### config.mk
export PLATFORM = asap7
export DESIGN_NAME = fifo_wr_arbiter
export DESIGN_NICKNAME = d
export VERILOG_FILES = /design/src/rtl/fifo_wr_arbiter.sv
export SDC_FILE = /design/constraint.sdc
export NUM_CORES = 1
export LEC_CHECK = 0
export ABC_CLOCK_PERIOD_IN_PS = 264
export BUFFER_PORTS_ARGS = -buffer_cell BUFx3_ASAP7_75t_R
export CAP_MARGIN = 20
export CORE_ASPECT_RATIO = 1.25
export CORE_MARGIN = 2
export CORE_UTILIZATION = 40
export CORNER = TC
export CTS_CLUSTER_SIZE = 40
export DETAILED_ROUTE_END_ITERATION = 6
export PLACE_DENSITY = 0.68
export SLEW_MARGIN = 10
export SYNTH_ARGS = -nofsm -noshare
export SYNTH_HDL_FRONTEND = slang
export SYNTH_SLANG_ARGS = --single-unit
### constraint.sdc
# times in ps, capacitances in fF
create_clock -name clk -period 264 [get_ports clk]
set_clock_uncertainty 10 [all_clocks]
set_input_delay 52.8 -clock clk [delete_from_list [all_inputs] [get_ports clk]]
set_output_delay 52.8 -clock clk [all_outputs]
set_load 1 [all_outputs]
### src/rtl/fifo_wr_arbiter.sv
// fifo_wr_arbiter
//   Round-robin write arbiter that lets NREQ producers share one FIFO write
//   port. Each grant lasts until the owner has written BURST_MAX beats or
//   drops its valid. Every grant costs one idle arbitration cycle.
//
// Ports
//   clk         in   clock, all state on the rising edge
//   rst         in   asynchronous, active-high reset
//   req_valid   in   [NREQ]      per-producer data valid
//   req_data    in   [NREQ*DW]   producer i data in bits [i*DW +: DW]
//   req_ready   out  [NREQ]      per-producer accept (owner only)
//   fifo_full   in               shared FIFO full flag (stalls the owner)
//   fifo_wr_en  out              FIFO write strobe
//   fifo_wdata  out  [DW]        FIFO write data (0 when idle)
//   grant_id    out  [clog2(NREQ)] current owner, 0 when idle
//   busy        out              a producer owns the FIFO
//   beat_cnt    out  [16]        accepted beats since reset (wraps)
module fifo_wr_arbiter #(
  parameter int NREQ      = 4,
  parameter int DW        = 8,
  parameter int BURST_MAX = 4
) (
  input  logic                      clk,
  input  logic                      rst,
  input  logic [NREQ-1:0]           req_valid,
  input  logic [NREQ*DW-1:0]        req_data,
  output logic [NREQ-1:0]           req_ready,
  input  logic                      fifo_full,
  output logic                      fifo_wr_en,
  output logic [DW-1:0]             fifo_wdata,
  output logic [$clog2(NREQ)-1:0]   grant_id,
  output logic                      busy,
  output logic [15:0]               beat_cnt
);

  localparam int IW = $clog2(NREQ);

  typedef enum logic {
    IDLE = 1'b0,
    OWN  = 1'b1
  } state_t;

  state_t          state_q, state_d;
  logic [IW-1:0]   owner_q, owner_d;
  logic [IW-1:0]   rr_ptr_q, rr_ptr_d;
  logic [4:0]      burst_q, burst_d;
  logic [15:0]     beat_cnt_q, beat_cnt_d;
  logic            busy_q;
  logic [IW-1:0]   grant_q;

  logic            pick_found;
  logic [IW-1:0]   pick_idx;
  logic [IW-1:0]   cand;
  logic            owner_valid;
  logic            transfer;
  logic            burst_last;
  logic [IW-1:0]   owner_next;

  // First valid requester searching upward from rr_ptr with wrap-around.
  always_comb begin
    pick_found = 1'b0;
    pick_idx   = '0;
    cand       = '0;
    for (int unsigned k = 0; k < NREQ; k++) begin
      cand = IW'((32'(rr_ptr_q) + k) % 32'(NREQ));
      if (!pick_found && req_valid[cand]) begin
        pick_found = 1'b1;
        pick_idx   = cand;
      end
    end
  end

  assign owner_valid = req_valid[owner_q];
  assign transfer    = (state_q == OWN) && owner_valid && !fifo_full;
  assign burst_last  = (burst_q == 5'(BURST_MAX - 1));
  assign owner_next  = IW'((32'(owner_q) + 32'd1) % 32'(NREQ));

  always_comb begin
    state_d    = state_q;
    owner_d    = owner_q;
    rr_ptr_d   = rr_ptr_q;
    burst_d    = burst_q;
    beat_cnt_d = beat_cnt_q;
    case (state_q)
      IDLE: begin
        if (pick_found) begin
          owner_d = pick_idx;
          burst_d = '0;
          state_d = OWN;
        end
      end
      OWN: begin
        // A full FIFO only stalls; ownership is lost solely by the owner
        // dropping valid or by completing the last beat of the burst.
        if (transfer) begin
          burst_d    = burst_q + 5'd1;
          beat_cnt_d = beat_cnt_q + 16'd1;
        end
        if (!owner_valid || (transfer && burst_last)) begin
          state_d  = IDLE;
          rr_ptr_d = owner_next;
        end
      end
      default: state_d = IDLE;
    endcase
  end

  // busy/grant_id are registered from the next state so they change in
  // lockstep with state_q without adding a decode path to the outputs.
  always_ff @(posedge clk or posedge rst) begin
    if (rst) begin
      state_q    <= IDLE;
      owner_q    <= '0;
      rr_ptr_q   <= '0;
      burst_q    <= '0;
      beat_cnt_q <= '0;
      busy_q     <= 1'b0;
      grant_q    <= '0;
    end else begin
      state_q    <= state_d;
      owner_q    <= owner_d;
      rr_ptr_q   <= rr_ptr_d;
      burst_q    <= burst_d;
      beat_cnt_q <= beat_cnt_d;
      busy_q     <= (state_d == OWN);
      grant_q    <= (state_d == OWN) ? owner_d : '0;
    end
  end

  always_comb begin
    req_ready  = '0;
    fifo_wdata = '0;
    if (state_q == OWN) begin
      req_ready[owner_q] = !fifo_full;
      fifo_wdata         = req_data[32'(owner_q) * DW +: DW];
    end
  end

  assign fifo_wr_en = transfer;
  assign busy       = busy_q;
  assign grant_id   = grant_q;
  assign beat_cnt   = beat_cnt_q;

endmodule

Word level (Yosys, flattened, before mapping)
Cells that the tools add are included.

Register bits after elaboration: 28. Bits in latches: 0. Bits in writable memories: 0. ROM bits: 0. Word-level logic and storage cells: 71. Memories kept: 0.

$add $sub $neg: 6. $mul: 0. Divide/modulo/power cells: 0. Order comparisons: 6. Eq/ne operators: 3. Shift-type cells: 1. Multiplexer cells: 31. Bitwise logic cells: 2. Reduce and logical (&&, ||, !) cells: 16.

Operators with widths (number): 32-bit by 6-bit indexed part select with 8-bit output (1); 16-bit by 1-bit adder with 16-bit output, second input constant (1); 2-bit by 3-bit < comparator with 1-bit output, second input constant (5); 2-bit two-way mux (7); 1-bit two-way mux (12); 1-bit binary-select mux with 2-bit select (5); 5-bit two-way mux (2); 5-bit case mux with 2 select lines (1); 8-bit two-way mux (1); 1-bit logical AND (7); 2-bit AND reduction (3); 5-bit by 1-bit adder with 5-bit output, second input constant (1); 5-bit by 2-bit == test with 1-bit output, second input constant (1); 1-bit zero test (5); 2-bit by 1-bit adder with 2-bit output, second input constant (2); 2-bit adder, second input constant (2); 4-bit bitwise AND (1); 4-bit two-way mux (1); 1-bit demux with 2-bit select (1); 2-bit by 1-bit >= comparator with 1-bit output, second input constant (1); 2-bit by 1-bit inequality test with 1-bit output, second input constant (1); 2-bit inequality test, second input constant (1); 1-bit case mux with 2 select lines (1); 1-bit logical OR (1); 1-bit NOT (1).

Logic depth before layout (Yosys ltp)
Gate-level depths: netlist of the first run.

Depth in word-level cells: 15. Depth in mapped cells: 7. Gate-level depth less buffers: 5.

Worst setup path before layout of the first run
No wires, ideal clock.

Kind: flip-flop to output port. From: register owner_q[0]. To: output port fifo_wdata[2]. Arrival time: 219.1 ps. Data required time: 201.2 ps. Path slack: -17.9 ps. Cell stages (with the launch flop): 7. Path through: DFFASRHQNx1 BUFx3 BUFx2 BUFx2 AND2x2 AO21x1 OA211x2.

Word-level cells in the longest chain between the ends: 2.

RTL lines: from (decl) (line 44) `logic [IW-1:0] owner_q, owner_d;`; from (signal assigned) (line 121) `owner_q <= owner_d;`; 32-bit by 6-bit indexed part select with 8-bit output (line 135) `fifo_wdata = req_data[32'(owner_q) * DW +: DW];`; 8-bit two-way mux (line 133) `if (state_q == OWN) begin`; to (decl) (line 30) `output logic [DW-1:0] fifo_wdata,`.

No other way between the ends.

Worst setup path after layout of the first run
From: register owner_q[0]. To: output port fifo_wdata[6].

The elaborated chain is that of the path after synthesis.

==> flow_summary.yaml, run 1 <==
grt:
  grt_max_degree: 29
  grt_usage_pct: 5.34
  grt_pass1_wl_mm: 1.10
  grt_remaining_overflow: 0
  grt_pass1_vias: 2276
pwr:
  p_clk_share_pct: 6.4
  power_switching_w: 0.000306
  static-leakage-power_nw: 32.8
  power_density_nw_per_um2: 19800
  pwr-share-comb_pct: 71.8
  swShare_pct: 37.7
  ir_drop_uv: 4900
  p_seq_share_pct: 21.8
  intPower_w: 0.000507
critical_path:
  worstPathArrival_ps: 275
  ff2ff_setup_slack_ps: -46
  ff2ff_path_depth: 9
  path_cells: "BUFx6f > AND2x2 > AO21x1 > OR2x2 > OA211x2 > BUFx3"
  crit_fanout: 13
  cp_slowest_stage_delay_ps: 73
  regToRegStartpoint: "owner_q[0]"
  critPathKind: "flop to output port"
  cp-end-kind: "output port"
  slowest_stage: "DFFASRHQNx1"
  crit_required_ps: 201
  endpoint: "fifo_wdata[6]"
  startpoint: "owner_q[0]"
  crit_path_start_kind: "flop"
  r2r_end: "burst_q[1]"
floorplan:
  rows: 34
  core_um2: 68.4
  io_pins: 71
  fp.dieW_um: 11.5
  dieArea_um2: 154
  initial_utilization_pct: 41.3
  dieHeight_um: 13.4
place:
  post_dp_cell_area_um2: 40.0
  dp_slack_ps: -28.6
  routabilityCongestion: 0.526
  post-dp-hpwl_um: 556
  dpl.cell_count: 405
  port_buffers: 70
synthesis:
  synth.avg_cell_area_um2: 0.131
  synth_area_leaders: "DFFASRHQNx1, AO21x1, AND2x2"
  ys_ff_latch: 28
  synth_comb_area_leader: "simple AND/OR/NAND/NOR gates"
  yosys.area.top_type: "DFFASRHQNx1"
  yosysSeqAreaShare_pct: 37.5
  synthSimpleGateAreaFrac_pct: 24.0
  synthXorXnorAreaFrac_pct: 8.92
  synth_compound_area_share_pct: 21.2
  yosysMostFrequentCell: "INVx1"
  synth_commonest_cells: "INVx1, DFFASRHQNx1, AO21x1"
  yosys.area_share.adder_pct: 0
  yosysWarnings: 1
  synth_top_area_share_pct: 37.5
  netlist_instances: 216
  async_flop_share_pct: 100
  synth_area_um2: 28.3
  synth_cell_types: 27
  ys.flop_type: "DFFASRHQNx1"
finish:
  insertedDiodeCount: 0
  layout.cells.non_filler: 416
  layout.nets: 388
  syn_to_final_growth_pct: 45.1
  fillCellCount: 374
  final_layout_size_suffix_gt1_share_pct: 50.3
  final_area_um2: 41.0
detailed_routing:
  ant_nets: 0
  drc: 0
  drt_iter0_drc: 50
  drtPass1Iterations: 3
  routed_wl_um: 674
  vias: 2383
  via_per_inst: 5.73
  wire_per_inst_um: 1.62
timing:
  final_hold_viol_count: 0
  min_period_over_period_pct: 128
  tightest_slew_ps: 87.4
  maxSlewViolCount: 0
  fin_crit_ps: 338
  rsz0062_at_grt: "true"
  slew_headroom_pct: 72.7
  max_clock_freq_ghz: 2.96
  holdWs_ps: 9.02
  setup_viol: 39
  fin_ws_ps: -74.3
clock_tree:
  clk_latency_ps: 53
  htree_num_levels: 1
  hold_buffers: 0
  cts.clk_slew.worst_paths_ps: 49
  cts_root_buffer: "BUFx2"
  cts_buffers: 3
  clock-sinks: 28
  cts_buffer_depth: 2
  cts_tree: "built"
job:
  drv_cap: 0
outcome:
  violations: "negative setup slack"
  outcome: "finished, violations left"
hold_path:
  hold_class: "input pin to asynchronous set/reset pin"
metrics by stage:
stage / total power, W / utilization (%) / setup TNS [ps]
global route: 0.000852 / 60.0 / -1850
detailed placement: 0.000739 / 58.5 / -402
finish: 0.000813 / 60.0 / -1473
floorplan: 0.000545 / - / -28.4
CTS: 0.000820 / 60.0 / -1502
global placement: 0.000737 / 58.5 / -346
cells in the final DEF (no fill, tap or decap):
| cell | n |
|---|---|
| BUFx3 | 103 |
| INVx1 | 30 |
| DFFASRHQNx1 | 28 |
| TIEHIx1 | 28 |
| AO21x1 | 22 |
| AND2x2 | 21 |
| OR3x1 | 14 |
| OA211x2 | 14 |
| OR2x2 | 10 |
| OR4x1 | 9 |
| XNOR2x1 | 8 |
| BUFx6f | 8 |
| OAI21x1 | 6 |
| XNOR2x2 | 6 |
| NOR2x1 | 5 |
| NAND2x1 | 5 |
| OA21x2 | 5 |
| AND3x1 | 5 |
| AOI21x1 | 5 |
| BUFx2 | 4 |
| OR5x1 | 3 |
| INVx3 | 2 |
| AOI211x1 | 2 |
| OA22x2 | 1 |
| NAND3x1 | 1 |
| XOR2x2 | 1 |
| AND4x1 | 1 |
| OAI22x1 | 1 |
power groups by stage:
stage / combinational, W / sequential [W] / clock, W
floorplan: 0.000356 / 0.000189 / 0
global placement: 0.000556 / 0.000181 / 0
detailed placement: 0.000557 / 0.000182 / 0
CTS: 0.000589 / 0.000178 / 0.0000532
global route: 0.000616 / 0.000180 / 0.0000556
finish: 0.000584 / 0.000177 / 0.0000520
final cells by class:
cell class	instances	area, um2	share of cell area [%]
Timing Repair Buffer	112	10.2	25.0
Clock buffer	3	0.219	0.533
Inverter	31	1.39	3.37
Multi-Input combinational cell	145	15.3	37.3
Tap cell	68	1.98	4.83
Tie cell	28	1.22	2.98
Sequential cell	28	10.6	25.9
Clock inverter	1	0.0729	0.178
kinds of logic after synthesis:
| logic type | count (synthesis) |
|---|---|
| AO/OA/AOI/OAI | 56 |
| buffers and inverters | 42 |
| flip-flops | 28 |
| XOR/XNOR | 15 |
| AND/OR/NAND/NOR | 74 |
| other | 1 |
registers in the layout (all words and copies together), names as in the netlist:
name and flops:
beat_cnt 16, burst_q 5, grant_id 2, owner_q 2, rr_ptr_q 2, busy 1
repair_timing:
action	in CTS	in global routing
gates cloned	1	0
setup buffers	6	0
resized for setup	4	0
pin swaps	1	0
setup endpoints to repair	38	39
how the worst min path moves through the flow:
stage / slack, ps / end / cells after the start / startpoint
after CTS: 10 / beat_cnt[15] / 3 / rst
final: 9 / beat_cnt[14] / 3 / rst
after detailed placement: 56 / beat_cnt[15] / 2 / beat_cnt[15]
after floorplan: 55 / burst_q[2] / 1 / burst_q[2]
after global routing: 9 / beat_cnt[15] / 3 / rst
after global placement: 56 / beat_cnt[15] / 2 / beat_cnt[15]
per-layer routing:
layer / wire, um / track usage (%) / up-vias
M7: 0 / 0 / -
M6: 0 / 0 / 0
M5: 25 / 1.40 / 0
M4: 67 / 2.20 / 24
M3: 299 / 10.1 / 142
M2: 282 / 12.4 / 1265
M1: - / - / 952
worst max-delay path: cells and delay by family, from the launching register on:
| family | cells | cell delay (ps) |
|---|---|---|
| AO/OA/AOI/OAI | 2 | 55 |
| buffers and inverters | 2 | 48 |
| flip-flops | 1 | 73 |
| AND/OR/NAND/NOR | 2 | 44 |
No activity file was read; power rests on OpenSTA's default activity.
==> inputs of run 2 (changes only) <==
- BUFFER_PORTS_ARGS: -buffer_cell BUFx3_ASAP7_75t_R -> -buffer_cell BUFx2_ASAP7_75t_R
- CORE_UTILIZATION: 40 -> 47
- PLACE_DENSITY: 0.68 -> 0.78
==> flow_summary.yaml, run 2 (synthesis gave the netlist of run 1 again) <==
critical_path:
  crit_path_start_kind: "flop"
  regToRegStartpoint: "owner_q[0]"
  startpoint: "owner_q[0]"
  cp-end-kind: "output port"
  worstPathArrival_ps: 279
  critPathKind: "flop to output port"
  crit_fanout: 9
  crit_required_ps: 201
grt:
  grt_pass1_wl_mm: 1.11
  grt_usage_pct: 5.94
  grt_max_degree: 29
  grt_remaining_overflow: 0
  grt_pass1_vias: 2348
finish:
  syn_to_final_growth_pct: 40.4
  final_layout_size_suffix_gt1_share_pct: 50.4
  insertedDiodeCount: 0
  final_cell_mix: "BUFx2, BUFx3, INVx1"
  fillCellCount: 343
  layout.nets: 387
  layout.cells.non_filler: 409
  final_common_cell: "BUFx2"
  final_area_um2: 39.7
  largest_reg_flops: 16
place:
  post-dp-hpwl_um: 567
  dpl.cell_count: 400
  routabilityCongestion: 0.561
  port_buffers: 70
  post_dp_cell_area_um2: 38.7
detailed_routing:
  drc: 0
  vias: 2325
  wire_per_inst_um: 1.67
  ant_nets: 0
  via_per_inst: 5.68
  routed_wl_um: 683
  drtPass1Iterations: 3
  drt_iter0_drc: 72
pwr:
  p_seq_share_pct: 22.4
  static-leakage-power_nw: 29.7
  p_clk_share_pct: 6.6
  power_density_nw_per_um2: 19900
  ir_drop_uv: 4760
  power_switching_w: 0.000310
  swShare_pct: 39.2
  intPower_w: 0.000480
  pwr-share-comb_pct: 71.0
  finalPower_w: 0.000789
timing:
  slew_headroom_pct: 71.7
  max_clock_freq_ghz: 2.93
  min_period_over_period_pct: 129
  final_hold_viol_count: 0
  setup_viol: 35
  fin_ws_ps: -77.4
  maxSlewViolCount: 0
  fin_crit_ps: 341
  rsz0062_at_grt: "true"
  tightest_slew_ps: 90.5
outcome:
  outcome: "finished, violations left"
  violations: "negative setup slack"
clock_tree:
  cts_root_buffer: "BUFx2"
  clock-sinks: 28
  hold_buffers: 0
  cts_tree: "built"
  cts.clk_slew.worst_paths_ps: 47
  htree_num_levels: 1
  cts_buffers: 3
  clk_latency_ps: 54
  cts_buffer_depth: 2
job:
  drv_cap: 0
floorplan:
  rows: 31
  dieArea_um2: 139
  dieHeight_um: 12.7
  io_pins: 71
  fp.dieW_um: 10.9
  initial_utilization_pct: 49.3
  core_um2: 57.4
hold_path:
  hold_class: "input pin to asynchronous set/reset pin"
run 2: cell types whose count changed in the layout (fill, tap and decap cells not counted), sizes merged:
cell / change
BUF: -2
INV: +1
run 2: cell type report:
type                    count  area [um2]  area share [%]
tie cells                  28        1.22            3.08
inverters                  31        1.40            3.52
well taps                  62        1.81            4.55
flip-flops and latches     28        10.6            26.7
repair inverters            1      0.0875           0.220
multi-input cells         145        15.4            38.7
clock inverters             1      0.0729           0.184
repair buffers            110        8.94            22.5
clock buffers               3       0.219           0.551
run 2: routing by layer:
layer  track usage [%]  routed length, um
M6                   0                  0
M7                   0                  0
M4                1.23                 43
M2                11.7                241
M3                12.5                337
M5                3.47                 60
run 2: stage by stage:
step | util, % | setup TNS, ps | hold WS (ps) | worst slack [ps]
2_1_floorplan | - | -28.4 | 55.4 | -11.0
3_3_place_gp | 67.5 | -222 | 55.6 | -18.4
3_5_place_dp | 67.5 | -313 | 56.0 | -23.5
4_1_cts | 69.2 | -1283 | 12.5 | -78.4
5_1_grt | 69.2 | -1540 | 13.9 | -87.9
6_report | 69.2 | -1279 | 12.4 | -77.4
run 2: worst paths after layout:
kind / to / cells after the start / slack, ps
setup / recovery: fifo_wr_en / 6 / -77
hold / removal: burst_q[3] / 3 / 12
setup reg to reg: beat_cnt[10] / 6 / -38
hold reg to reg: beat_cnt[15] / 2 / 54
max in group asynchronous: grant_id[1] / 3 / 201
min in group clk: owner_q[0] / 4 / 43
run 2: power groups by stage:
stage          logic (W)  registers, W  clock network, W
3_3_place_gp    0.000526      0.000182                 0
4_1_cts         0.000565      0.000177         0.0000522
2_1_floorplan   0.000356      0.000189                 0
3_5_place_dp    0.000532      0.000183                 0
6_report        0.000561      0.000177         0.0000517
5_1_grt         0.000589      0.000179         0.0000556
run 2: critical path, stage by stage, from the launching register on:
cell and delay, ps:
DFFASRHQNx1 79, BUFx3 35, NAND2x1 18, OA21x2 23, OA22x2 33, INVx1 16
BUFx2 22
run 2: repair_timing:
item / 4_1_cts / 5_1_grt
pin swaps: 2 / 0
cloned: 3 / 0
setup endpoints to repair: 36 / 36
setup buffers: 3 / 0
gates resized for setup: 17 / 0
